<file path="src/rtl/if_pkg.sv">
// Shared types and constants for the instruction-fetch front end.
//   fetch_entry_t : one prefetch-queue entry, the fetch PC and its instruction word
//   IF_PC_STEP    : distance between consecutive sequential fetch addresses
package if_pkg;

    typedef struct packed {
        logic [31:0] pc;
        logic [31:0] instr;
    } fetch_entry_t;

    localparam logic [31:0] IF_PC_STEP = 32'd4;

endpackage

</file>
<file path="src/rtl/if_prefetch_unit_if.sv">
// Bus bundle between the fetch front end, instruction memory, branch
// resolution and the ID stage.
//   im_addr / im_rdata          : synchronous-read instruction memory (data one cycle after address)
//   redir_valid / redir_pc      : redirect request and word-aligned target
//   id_valid / id_ready         : head-of-queue handshake to ID
//   id_pc / id_pc4 / id_instr   : head entry contents
//   perf_fetch_cnt / perf_starve_cnt : optional performance counters
// master = fetch unit side, slave = surrounding core / memory side.
interface if_prefetch_unit_if;

    logic [31:0] im_addr;
    logic [31:0] im_rdata;
    logic        redir_valid;
    logic [31:0] redir_pc;
    logic        id_valid;
    logic        id_ready;
    logic [31:0] id_pc;
    logic [31:0] id_pc4;
    logic [31:0] id_instr;
    logic [31:0] perf_fetch_cnt;
    logic [31:0] perf_starve_cnt;

    modport master (
        output im_addr,
        input  im_rdata,
        input  redir_valid,
        input  redir_pc,
        output id_valid,
        input  id_ready,
        output id_pc,
        output id_pc4,
        output id_instr,
        output perf_fetch_cnt,
        output perf_starve_cnt
    );

    modport slave (
        input  im_addr,
        output im_rdata,
        output redir_valid,
        output redir_pc,
        input  id_valid,
        output id_ready,
        input  id_pc,
        input  id_pc4,
        input  id_instr,
        input  perf_fetch_cnt,
        input  perf_starve_cnt
    );

endinterface

</file>
<file path="src/rtl/if_prefetch_unit_fetch_fifo.sv">
// fetch_fifo: synchronous FIFO of fetch_entry_t used as the prefetch queue.
//   clk, rst  : clock, asynchronous active-high reset
//   flush     : drop all contents (wins over push/pop)
//   push      : write push_data at the tail
//   pop       : advance the head
//   head      : current head entry (valid only when count != 0)
//   count     : number of stored entries, 0..DEPTH
module fetch_fifo
    import if_pkg::*;
#(
    parameter int DEPTH = 4
) (
    input  logic                     clk,
    input  logic                     rst,
    input  logic                     flush,
    input  logic                     push,
    input  fetch_entry_t             push_data,
    input  logic                     pop,
    output fetch_entry_t             head,
    output logic [$clog2(DEPTH):0]   count
);

    localparam int PW = $clog2(DEPTH);
    localparam logic [PW-1:0] PTR_ONE = 1;
    localparam logic [PW:0]   CNT_ONE = 1;

    fetch_entry_t    mem_q [DEPTH];
    fetch_entry_t    mem_d [DEPTH];
    logic [PW-1:0]   rd_ptr_q, rd_ptr_d;
    logic [PW-1:0]   wr_ptr_q, wr_ptr_d;
    logic [PW:0]     count_q, count_d;

    always_comb begin
        mem_d    = mem_q;
        rd_ptr_d = rd_ptr_q;
        wr_ptr_d = wr_ptr_q;
        count_d  = count_q;
        if (flush) begin
            rd_ptr_d = '0;
            wr_ptr_d = '0;
            count_d  = '0;
        end else begin
            if (push) begin
                mem_d[wr_ptr_q] = push_data;
                wr_ptr_d        = wr_ptr_q + PTR_ONE;
            end
            if (pop) begin
                rd_ptr_d = rd_ptr_q + PTR_ONE;
            end
            case ({push, pop})
                2'b10:   count_d = count_q + CNT_ONE;
                2'b01:   count_d = count_q - CNT_ONE;
                default: count_d = count_q;
            endcase
        end
    end

    always_ff @(posedge clk or posedge rst) begin
        if (rst) begin
            for (int i = 0; i < DEPTH; i++) begin
                mem_q[i] <= '0;
            end
            rd_ptr_q <= '0;
            wr_ptr_q <= '0;
            count_q  <= '0;
        end else begin
            mem_q    <= mem_d;
            rd_ptr_q <= rd_ptr_d;
            wr_ptr_q <= wr_ptr_d;
            count_q  <= count_d;
        end
    end

    // The issue accounting upstream must never let a response land in a full queue.
    always @(posedge clk) begin
        if (!rst && push && !flush) begin
            assert (count_q != (PW+1)'(DEPTH));
        end
    end

    assign head  = mem_q[rd_ptr_q];
    assign count = count_q;

endmodule

</file>
<file path="src/rtl/if_prefetch_unit.sv">
// if_prefetch_unit: PC generator, synchronous-read instruction-memory requester
// and DEPTH-entry prefetch queue feeding the ID stage over valid/ready.
//   clk, rst : clock, asynchronous active-high reset
//   bus      : if_prefetch_unit_if.master (memory, redirect, ID handshake, perf counters)
// Parameters: DEPTH (queue entries, power of two >= 2), RESET_PC (first fetch address).
// Optional build macro IF_PERF_CNT_EN adds delivered/starved cycle counters;
// without it both perf ports are tied to zero.
module if_prefetch_unit
    import if_pkg::*;
#(
    parameter int          DEPTH    = 4,
    parameter logic [31:0] RESET_PC = 32'h0000_0000
) (
    input  logic             clk,
    input  logic             rst,
    if_prefetch_unit_if.master bus
);

    localparam int CW = $clog2(DEPTH) + 1;

    logic [31:0]  fetch_pc_q, fetch_pc_d;
    logic [31:0]  req_pc_q, req_pc_d;
    logic         req_q, req_d;
    logic [31:0]  im_addr;
    logic [CW-1:0] count;
    logic [CW:0]  pending;
    logic         deq, push, issue, id_valid;
    fetch_entry_t head, push_data;

    // A redirect hides the head and discards the response of the old stream.
    assign id_valid  = (count != '0) && !bus.redir_valid;
    assign deq       = id_valid && bus.id_ready;
    assign push      = req_q && !bus.redir_valid;
    assign push_data = '{pc: req_pc_q, instr: bus.im_rdata};

    // Slots committed after this edge: stored entries plus the in-flight one, less a pop.
    // Issuing only while this is below DEPTH guarantees room when the response arrives.
    assign pending = {1'b0, count} + {{CW{1'b0}}, req_q} - {{CW{1'b0}}, deq};
    assign issue   = (pending < (CW+1)'(DEPTH)) && !bus.redir_valid;

    always_comb begin
        fetch_pc_d = fetch_pc_q;
        req_pc_d   = req_pc_q;
        req_d      = 1'b0;
        im_addr    = fetch_pc_q;
        if (bus.redir_valid) begin
            im_addr    = bus.redir_pc;
            req_d      = 1'b1;
            req_pc_d   = bus.redir_pc;
            fetch_pc_d = bus.redir_pc + IF_PC_STEP;
        end else if (issue) begin
            req_d      = 1'b1;
            req_pc_d   = fetch_pc_q;
            fetch_pc_d = fetch_pc_q + IF_PC_STEP;
        end
    end

    always_ff @(posedge clk or posedge rst) begin
        if (rst) begin
            fetch_pc_q <= RESET_PC;
            req_pc_q   <= '0;
            req_q      <= 1'b0;
        end else begin
            fetch_pc_q <= fetch_pc_d;
            req_pc_q   <= req_pc_d;
            req_q      <= req_d;
        end
    end

    fetch_fifo #(.DEPTH(DEPTH)) u_fetch_fifo (
        .clk       (clk),
        .rst       (rst),
        .flush     (bus.redir_valid),
        .push      (push),
        .push_data (push_data),
        .pop       (deq),
        .head      (head),
        .count     (count)
    );

    assign bus.im_addr  = im_addr;
    assign bus.id_valid = id_valid;
    assign bus.id_pc    = head.pc;
    assign bus.id_pc4   = head.pc + IF_PC_STEP;
    assign bus.id_instr = head.instr;

`ifdef IF_PERF_CNT_EN
    logic [31:0] perf_fetch_q, perf_fetch_d;
    logic [31:0] perf_starve_q, perf_starve_d;
    logic        starve;

    assign starve = bus.id_ready && !id_valid && !bus.redir_valid;

    always_comb begin
        perf_fetch_d  = perf_fetch_q + {31'b0, deq};
        perf_starve_d = perf_starve_q + {31'b0, starve};
    end

    always_ff @(posedge clk or posedge rst) begin
        if (rst) begin
            perf_fetch_q  <= '0;
            perf_starve_q <= '0;
        end else begin
            perf_fetch_q  <= perf_fetch_d;
            perf_starve_q <= perf_starve_d;
        end
    end

    assign bus.perf_fetch_cnt  = perf_fetch_q;
    assign bus.perf_starve_cnt = perf_starve_q;
`else
    assign bus.perf_fetch_cnt  = 32'h0;
    assign bus.perf_starve_cnt = 32'h0;
`endif

endmodule

</file>
<file path="src/flat_wrapper.sv">
// flat-port wrapper written by rule: the top's interface ports become plain ports
module if_prefetch_unit_flat import if_pkg::*;
#(
    parameter int          DEPTH    = 4,
    parameter logic [31:0] RESET_PC = 32'h0000_0000
)
  (clk, rst, bus_im_addr, bus_im_rdata, bus_redir_valid, bus_redir_pc, bus_id_valid, bus_id_ready, bus_id_pc, bus_id_pc4, bus_id_instr, bus_perf_fetch_cnt, bus_perf_starve_cnt);
  if_prefetch_unit_if bus_i ();
  input  logic clk;
  input  logic rst;
  output wire logic [$bits(bus_i.im_addr)-1:0] bus_im_addr;
  input wire logic [$bits(bus_i.im_rdata)-1:0] bus_im_rdata;
  input wire logic [$bits(bus_i.redir_valid)-1:0] bus_redir_valid;
  input wire logic [$bits(bus_i.redir_pc)-1:0] bus_redir_pc;
  output wire logic [$bits(bus_i.id_valid)-1:0] bus_id_valid;
  input wire logic [$bits(bus_i.id_ready)-1:0] bus_id_ready;
  output wire logic [$bits(bus_i.id_pc)-1:0] bus_id_pc;
  output wire logic [$bits(bus_i.id_pc4)-1:0] bus_id_pc4;
  output wire logic [$bits(bus_i.id_instr)-1:0] bus_id_instr;
  output wire logic [$bits(bus_i.perf_fetch_cnt)-1:0] bus_perf_fetch_cnt;
  output wire logic [$bits(bus_i.perf_starve_cnt)-1:0] bus_perf_starve_cnt;
  assign bus_im_addr = bus_i.im_addr;
  assign bus_i.im_rdata = bus_im_rdata;
  assign bus_i.redir_valid = bus_redir_valid;
  assign bus_i.redir_pc = bus_redir_pc;
  assign bus_id_valid = bus_i.id_valid;
  assign bus_i.id_ready = bus_id_ready;
  assign bus_id_pc = bus_i.id_pc;
  assign bus_id_pc4 = bus_i.id_pc4;
  assign bus_id_instr = bus_i.id_instr;
  assign bus_perf_fetch_cnt = bus_i.perf_fetch_cnt;
  assign bus_perf_starve_cnt = bus_i.perf_starve_cnt;
  if_prefetch_unit #(.DEPTH(DEPTH), .RESET_PC(RESET_PC)) u_core (.clk(clk), .rst(rst), .bus(bus_i));
endmodule
</file>
<file path="config.mk">
export PLATFORM = ihp-sg13g2
export DESIGN_NAME = if_prefetch_unit_flat
export DESIGN_NICKNAME = d
export VERILOG_FILES = /design/src/rtl/if_pkg.sv /design/src/rtl/if_prefetch_unit_if.sv /design/src/rtl/if_prefetch_unit_fetch_fifo.sv /design/src/rtl/if_prefetch_unit.sv /design/src/flat_wrapper.sv
export SDC_FILE = /design/constraint.sdc
export NUM_CORES = 1
export LEC_CHECK = 0
export BUFFER_PORTS_ARGS = -buffer_cell sg13g2_buf_2
export CORE_MARGIN = 20
export CORE_UTILIZATION = 40
export CTS_BUF_LIST = sg13g2_buf_4 sg13g2_buf_8
export CTS_CLUSTER_DIAMETER = 100
export DETAILED_ROUTE_END_ITERATION = 7
export SLEW_MARGIN = 20
export SYNTH_ARGS = -nofsm -noshare
export SYNTH_HDL_FRONTEND = slang
export SYNTH_SLANG_ARGS = --single-unit
</file>
<file path="constraint.sdc">
create_clock -name clk -period 8 [get_ports clk]
set_input_delay 1.6 -clock clk [delete_from_list [all_inputs] [get_ports clk]]
set_output_delay 1.6 -clock clk [all_outputs]
set_load 0.02 [all_outputs]
</file>
==> results of run 1 <==
cells by family (layout without fill, tap and decap cells):
logic type / after synthesis / count (layout) / share of synthesized area
xor+xnor: 54 / 54 / 0.02727
mux: 370 / 370 / 0.2780
simple gates: 175 / 175 / 0.05580
other cells: 1 / 64 / 0.0002525
compound gates: 60 / 60 / 0.02089
flops: 328 / 328 / 0.5590
buf+inv: 176 / 412 / 0.05883
sequential cells by signal, summed over array words and instances, names as in the netlist:
signal / flops
u_core.u_fetch_fifo.rd_ptr_q: 2
u_core.fetch_pc_q: 32
u_core.u_fetch_fifo.wr_ptr_q: 2
u_core.u_fetch_fifo.count: 3
u_core.req_pc_q: 32
u_core.u_fetch_fifo.mem_q: 256
u_core.req_q: 1
power breakdown:
group / total (mW) / switching [mW] / internal (mW)
registers: 3.23 / 0.227 / 3.01
logic: 1.29 / 0.603 / 0.687
clock network: 0.937 / 0.411 / 0.524
how the worst max path moves through the flow:
stage	endpoint	slack [ns]	cells after the start
3_3_place_gp	bus_id_pc4[26]	3.55	10
4_1_cts	bus_id_pc4[26]	3.09	10
2_1_floorplan	u_core.fetch_pc_q[0]	0.67	1
6_report	bus_id_pc4[26]	3.18	10
3_5_place_dp	bus_id_pc4[26]	3.44	10
5_1_grt	bus_id_pc4[26]	2.87	10
placed cells by master, fill, tap and decap left out, drive strengths merged, types with 15 or more instances in the layout:
master  synthesis  routed
buf           152     388
dfrbpq        328     328
mux2          306     306
mux4           64      64
tielo           1      64
xnor2          43      43
nor2           38      38
nand2          37      37
a21oi          36      36
inv            24      24
nand3          18      18
nor4           15      15
Yosys cell counts (7+ instances only):
library cell and n:
nor3_1 9, inv_1 23, nor2_1 38, nor4_1 14, dfrbpq_1 328, xnor2_1 43
buf_2 35, buf_1 99, or2_1 7, mux2_1 306, and4_1 7, buf_16 7
mux4_1 64, a21oi_1 34, nand2_1 37, xor2_1 11, nand3_1 18, and2_1 11
o21ai_1 12
metrics by stage:
stage | util | hold slack, ns | power (mW) | worst slack (ns) | std cells
after floorplan | - | 0.2622 | 4.174 | 0.6654 | 1227
after global placement | 0.4290 | 0.2863 | 4.540 | 3.548 | 1406
after detailed placement | 0.4290 | 0.2810 | 4.561 | 3.437 | 1406
after CTS | 0.4480 | 0.2972 | 5.495 | 3.085 | 1463
after global routing | 0.4480 | 0.3133 | 5.674 | 2.871 | 1463
final | 0.4480 | 0.2980 | 5.462 | 3.178 | 1463
tightest hold or removal path, delay by kind of cell, from the launching register on:
kind	cells	cell delay, ns
flip-flops	1	0.18
AO/OA/AOI/OAI	1	0.05
buffers and inverters	1	0.03
metal layers:
layer,part of all wire,wire [um],up-vias,track usage
Metal5,0,0,-,0
Metal4,0.0032,176,0,0.0002255
Metal3,0.51,28050,59,0.1381
Metal2,0.49,27170,4656,0.1647
Metal1,-,-,4941,-
final cells by class:
cell class / count / area [um^2] / area share
flip-flops and latches: 328 / 16070 / 0.5061
repair buffers: 331 / 2758 / 0.08687
tie cells: 64 / 464.5 / 0.01463
clock buffers: 57 / 1344 / 0.04235
inverters: 24 / 132.5 / 0.004172
multi-input cells: 659 / 10980 / 0.3458
==> impl_metrics.tcl, run 1 <==
set metrics [dict create \
    status "finished clean" \
    syn_to_final_growth_pct 10.44 \
    crit_family "buffers and inverters" \
    cts-buffers-inserted 50 \
    fillers 3974 \
    grt_max_degree 9 \
    min_path_cells 2 \
    hold_start "u_core.fetch_pc_q[10]" \
    crit_arrival_ns 3.22 \
    power_density_mw_per_mm2 172.0 \
    r2r_slack_ns 5.74 \
    synth_cell_types 37 \
    holdCritPathClass "register to register" \
    critical_path_peak_fanout 8 \
    num_antenna_cells 0 \
    dieArea_mm2 0.09491 \
    ant_nets 0 \
    crit_path_frequent_cell "buf_1" \
    synth_largest_area_cell "dfrbpq_1" \
    synth_area_mm2 0.02875 \
    vias_per_cell 6.600 \
    h-tree-depth 3 \
    cts_sinks 328 \
    cpPeakStageDelay_ns 0.42 \
    cp_num_buf_inv 4 \
    gp_congestion 0.5645 \
    period_minus_slack_ns 4.822 \
    startpoint "u_core.u_fetch_fifo.rd_ptr_q[0]" \
    cts_setup_buffers 0 \
    drtIter0Drc 333 \
    fin_area_mm2 0.03175 \
    rsz0062_at_grt "false" \
    num-nets-final 1526 \
    num_vias 9656 \
    clk_latency_ns 0.29 \
    drcViolationCount 0 \
    power.leakage_nw 2658 \
    grt_usage 0.07526 \
    setup_viol 0 \
    synth-main-ff-cell "dfrbpq_1" \
    hold_buffers 0 \
    placementRows 70 \
    synth-seq-cells 328 \
    grt_overflow 0 \
    critPathCaptureType "primary output" \
    routedWlPerCell_um 37.86 \
    crit_required_ns 6.40 \
    clock.fmax_ghz 0.2074 \
    routed_wl_um 55390 \
    hold_viol_final 0 \
    clk_pin_slew_ns 0.03 \
    critical_path_class "register to primary output" \
    cts_resized 0 \
    ys_warn_count 1 \
    synth_top_area_share 0.5590 \
    place_area_mm2 0.03040 \
    first_global_vias 10943 \
    die_h_um 308.1 \
    min_to "u_core.fetch_pc_q[10]" \
    max-slew-margin-rel 0.6482 \
    syn_inst 1164 \
    drive_above_1_share 0.1770 \
    core-area_mm2 0.07087 \
    firstDrtPassIters 4 \
    critPathSlowestCell "buf_1" \
    vdd_drop_max_mv 2.436 \
    ys_seq_area_frac 0.5590 \
    setup_tns_ns 0 \
    initial_core_util 0.4056 \
    avgSynthCellArea_um2 24.70 \
    yosys-top-cells-area "dfrbpq_1, mux2_1, mux4_1" \
    drv_cap 0 \
    grt_pass1_wl_um 83200 \
    dp_hpwl_um 42860 \
    ios 261 \
    antenna_found_initial 0 \
    worst_pin_slew_ns 0.8822 \
    startpoint_type "register" \
    fin_crit_sh 0.6027 \
    dieWidth_um 308.1 \
    r2r_end "u_core.req_pc_q[25]" \
    r2r_start "u_core.req_q" \
    port_buffers 196 \
    reg2reg_depth 9 \
    clk_path_buf_depth 3 \
    final-max-slew-violation-count 0 \
    path_cells "buf_1 > buf_1 > mux4_1 > and4_1 > nand2_1 > nor3_2 > buf_1 > nand4_1 > xnor2_1 > buf_2" \
    well_tap_count 0 \
    cts-root-buf "buf_8" \
    drv_fanout 0 \
    finalClockSkew_ns 0.007663 \
    cts_tree "done" \
]
Power figures use the tool's default switching activity.
==> inputs of run 2 (changes only) <==
- clock period: 8 -> 4.3 ns (I/O delays scaled with it)
==> impl_metrics.tcl, run 2 (synthesis gave the netlist of run 1 again) <==
set metrics [dict create \
    first_global_vias 10912 \
    critical_path_class "register to primary output" \
    register_area_mm2 0.01607 \
    ant_nets 0 \
    placementRows 70 \
    critical_path_peak_fanout 8 \
    path_cells "buf_1 > mux4_1 > and4_1 > nand2_1 > nor3_2 > buf_1 > nand4_1 > xnor2_1 > buf_2" \
    dp_cells 1413 \
    drcViolationCount 0 \
    drv_fanout 0 \
    num-nets-final 1533 \
    fillers 3950 \
    cts_tree "done" \
    max-slew-margin-rel 0.7937 \
    critPathSlowestCell "nor3_2" \
    cts_setup_buffers 0 \
    grt_overflow 0 \
    port_buffers 196 \
    num_antenna_cells 0 \
    rsz0062_at_grt "false" \
    final-max-slew-violation-count 0 \
    period_minus_slack_ns 3.495 \
    routed_wl_um 54590 \
    dieArea_mm2 0.09491 \
    die_h_um 308.1 \
    well_tap_count 0 \
    hold_viol_final 0 \
    largest_register_ffs 256 \
    power.leakage_nw 2662 \
    cts_resized 0 \
    place_area_mm2 0.03046 \
    cpPeakStageDelay_ns 0.39 \
    power_density_mw_per_mm2 318.9 \
    cts-root-buf "buf_8" \
    drtIter0Drc 331 \
    fin_crit_sh 0.8129 \
    grt_max_degree 9 \
    clock.fmax_ghz 0.2861 \
    routedWlPerCell_um 37.13 \
    gp_congestion 0.5526 \
    layout.cells.non_filler 1470 \
    vdd_drop_max_mv 3.399 \
    holdCritPathClass "register to register" \
    crit_path_frequent_cell "buf_1" \
    multi_input_area_mm2 0.01098 \
    utilization 0.4488 \
    firstDrtPassIters 4 \
    finalClockSkew_ns 0.01169 \
    cp_num_buf_inv 3 \
    clk_pin_slew_ns 0.03 \
    syn_to_final_growth_pct 10.65 \
    startpoint_type "register" \
    ios 261 \
    most-common-layout-cells "dfrbpq_1, mux2_1, buf_2, buf_1" \
    critPathCaptureType "primary output" \
    worst_pin_slew_ns 0.5172 \
    setup_tns_ns 0 \
    setup_viol 0 \
    core-area_mm2 0.07087 \
    crit_family "simple AND/OR/NAND/NOR gates" \
    drive_above_1_share 0.1803 \
    layout_commonest_cell "dfrbpq_1" \
    clk_latency_ns 0.29 \
    drv_cap 0 \
    hold_buffers 0 \
    grt_usage 0.07439 \
    reg.largest.list "u_core.u_fetch_fifo.mem_q x256, u_core.fetch_pc_q x32, u_core.req_pc_q x32" \
    setup_slack_ns 0.8045 \
    dpl_worst_slack_ns 1.075 \
    num_vias 9502 \
    initial_core_util 0.4056 \
    status "finished clean" \
    crit_arrival_ns 2.64 \
    clk_path_buf_depth 3 \
    antenna_found_initial 0 \
    cts-buffers-inserted 50 \
    vias_per_cell 6.464 \
    crit_required_ns 3.44 \
    cts_sinks 328 \
    h-tree-depth 3 \
    grt_pass1_wl_um 82480 \
    top_register "u_core.u_fetch_fifo.mem_q" \
    fin_area_mm2 0.03181 \
    dp_hpwl_um 42500 \
    dieWidth_um 308.1 \
]
## run 2: path summary, 6_finish.rpt
| check | from | end | slack [ns] | depth (start not counted) |
|---|---|---|---|---|
| setup / recovery | u_core.u_fetch_fifo.rd_ptr_q[0] | bus_id_pc4[31] | 0.80 | 9 |
| hold / removal | u_core.fetch_pc_q[5] | u_core.fetch_pc_q[5] | 0.30 | 2 |
| setup reg to reg | u_core.req_q | u_core.fetch_pc_q[27] | 2.19 | 9 |
| hold reg to reg | u_core.fetch_pc_q[5] | u_core.fetch_pc_q[5] | 0.30 | 2 |
| max in group asynchronous | rst | u_core.u_fetch_fifo.mem_q[148] | 2.24 | 7 |
| min in group asynchronous | rst | u_core.u_fetch_fifo.mem_q[254] | 0.98 | 3 |
## run 2: metal layers
metal   GRT usage  vias to the layer above  wire length, um
Metal5          0                        -                0
Metal4  0.0004962                        0              224
Metal3     0.1347                       40            27210
Metal1          -                     4979                -
Metal2     0.1649                     4483            27150
## run 2: worst reg2reg max path, stage by stage, from the launching register on
cell      delay [ns]
dfrbpq_1        0.26
nand3b_1        0.16
a21o_1          0.15
a21oi_1         0.36
inv_1           0.41
buf_1           0.23
buf_1           0.19
nand2_1         0.06
nor4_1          0.04
a221oi_1        0.11
## run 2: stage by stage
step | power, mW | hold slack [ns]
floorplan | 7.711 | 0.2622
global route | 10.54 | 0.3142
detailed placement | 8.480 | 0.2878
CTS | 10.21 | 0.2979
global placement | 8.451 | 0.2837
finish | 10.14 | 0.2959
## run 2: where the power goes
part	internal (mW)	total (mW)	switching, mW
Clock	0.975	1.73	0.758
Sequential	5.60	6.01	0.417
Combinational	1.28	2.40	1.12
## run 2: final cells by class
type,instances,area share
clock buffer,57,0.04227
inverter,24,0.004221
timing repair buffer,338,0.08859
tie,64,0.01460
multi-input combinational,659,0.3452
sequential,328,0.5052
==> inputs of run 3 (changes only) <==
- clock period: 4.3 -> 3.5 ns (I/O delays scaled with it)
==> impl_metrics.tcl, run 3 (synthesis gave the netlist of run 1 again) <==
set metrics [dict create \
    status "finished clean" \
    top_register "u_core.u_fetch_fifo.mem_q" \
    worstSetupEndpoint "bus_id_pc4[26]" \
    reg2reg_depth 9 \
    finalPower_mw 12.53 \
    critical_path_class "register to primary output" \
    grt_usage 0.07533 \
    finalClockSkew_ns 0.01317 \
    layout_commonest_cell "dfrbpq_1" \
    drtIter0Drc 424 \
    dieArea_mm2 0.09491 \
    clk_pin_slew_ns 0.03 \
    most-common-layout-cells "dfrbpq_1, mux2_1, buf_2, buf_1" \
    crit_arrival_ns 2.57 \
    well_tap_count 0 \
    holdCritPathClass "register to register" \
    startpoint "u_core.u_fetch_fifo.rd_ptr_q[0]" \
    num_antenna_cells 0 \
    routed_wl_um 55640 \
    ios 261 \
    fin_crit_sh 0.9338 \
    reg.largest.list "u_core.u_fetch_fifo.mem_q x256, u_core.fetch_pc_q x32, u_core.req_pc_q x32" \
    power_density_mw_per_mm2 392.6 \
    ant_nets 0 \
    worst_pin_slew_ns 0.5092 \
    setup_tns_ns 0 \
    cts-root-buf "buf_8" \
    clock.fmax_ghz 0.3060 \
    num-nets-final 1542 \
    startpoint_type "register" \
    gp_congestion 0.5618 \
    dieWidth_um 308.1 \
    port_buffers 196 \
    final-max-slew-violation-count 0 \
    placementRows 70 \
    critical_path_peak_fanout 8 \
    crit_required_ns 2.80 \
    grt_pass1_wl_um 83300 \
    cts_setup_buffers 0 \
    power.leakage_nw 2642 \
    r2r_slack_ns 1.52 \
    critPathCaptureType "primary output" \
    drv_cap 0 \
    grt_max_degree 9 \
    dp_hpwl_um 43560 \
    cts_resized 0 \
    rsz0062_at_grt "false" \
    max-slew-margin-rel 0.7969 \
    drv_fanout 0 \
    drive_above_1_share 0.1865 \
    initial_core_util 0.4056 \
    cts_tree "done" \
    core-area_mm2 0.07087 \
    clk_path_buf_depth 3 \
    hold_buffers 0 \
    hold_viol_final 0 \
    die_h_um 308.1 \
    cts_sinks 328 \
    firstDrtPassIters 4 \
    setup_viol 0 \
    drcViolationCount 0 \
    r2r_end "u_core.fetch_pc_q[2]" \
    routedWlPerCell_um 37.60 \
    antenna_found_initial 0 \
    vias_per_cell 6.578 \
    h-tree-depth 3 \
    r2r_start "u_core.req_q" \
    clk_latency_ns 0.29 \
    vdd_drop_max_mv 3.796 \
    largest_register_ffs 256 \
    period_minus_slack_ns 3.268 \
    cts-buffers-inserted 51 \
    syn_to_final_growth_pct 11.06 \
    num_vias 9736 \
    first_global_vias 10982 \
    grt_overflow 0 \
]
-- run 3: changes by cell type in the layout (fill, tap and decap cells not counted) --
cell / previous run / this run
inv_8: 0 / 1
buf_2: 201 / 209
inv_4: 0 / 1
buf_1: 137 / 136
buf_8: 57 / 58
-- run 3: worst min-delay path by stage --
stage	from	to	slack [ns]	depth (start not counted)
6_report	u_core.fetch_pc_q[5]	u_core.fetch_pc_q[5]	0.29	2
5_1_grt	u_core.fetch_pc_q[5]	u_core.fetch_pc_q[5]	0.30	2
4_1_cts	u_core.fetch_pc_q[5]	u_core.fetch_pc_q[5]	0.29	2
3_5_place_dp	u_core.fetch_pc_q[5]	u_core.fetch_pc_q[5]	0.28	2
3_3_place_gp	u_core.fetch_pc_q[5]	u_core.fetch_pc_q[5]	0.28	2
2_1_floorplan	u_core.fetch_pc_q[5]	u_core.fetch_pc_q[5]	0.26	2
-- run 3: layer usage --
layer	wire, um	GRT usage	part of all wire
Metal2	27250	0.1678	0.49
Metal3	27770	0.1356	0.50
Metal4	622	0.0005864	0.011
Metal5	0	0	0
-- run 3: report_power, final --
group	internal, mW	switching (mW)
Sequential	6.87	0.522
Combinational	1.58	1.40
Clock	1.21	0.954
Total	9.66	2.87
-- run 3: critical path, stage by stage (launching register included) --
cell	delay, ns
dfrbpq_1	0.38
buf_2	0.28
mux4_1	0.25
and3_1	0.15
nand3_1	0.15
nor3_2	0.39
buf_1	0.22
nand4_1	0.16
xnor2_1	0.16
buf_2	0.15
-- run 3: area by class of cell --
class                      count  area [um^2]
multi-input combinational    659        10980
timing repair buffer         346         2907
clock inverter                 2        25.40
clock buffer                  57         1344
inverter                      24        137.9
fill                        3983        38940
tie                           64        464.5
sequential                   328        16070
-- run 3: per-stage QoR --
| stage | hold WS (ns) | cells | utilization | worst slack, ns | instance area [um^2] |
|---|---|---|---|---|---|
| floorplan | 0.2622 | 1227 | - | 1.112 | 29210 |
| global placement | 0.2832 | 1421 | 0.4312 | 0.5470 | 30560 |
| detailed placement | 0.2849 | 1421 | 0.4312 | 0.5098 | 30560 |
| CTS | 0.2942 | 1480 | 0.4505 | 0.1694 | 31930 |
| global route | 0.3045 | 1480 | 0.4505 | 0.009618 | 31930 |
| finish | 0.2874 | 1480 | 0.4505 | 0.2317 | 31930 |
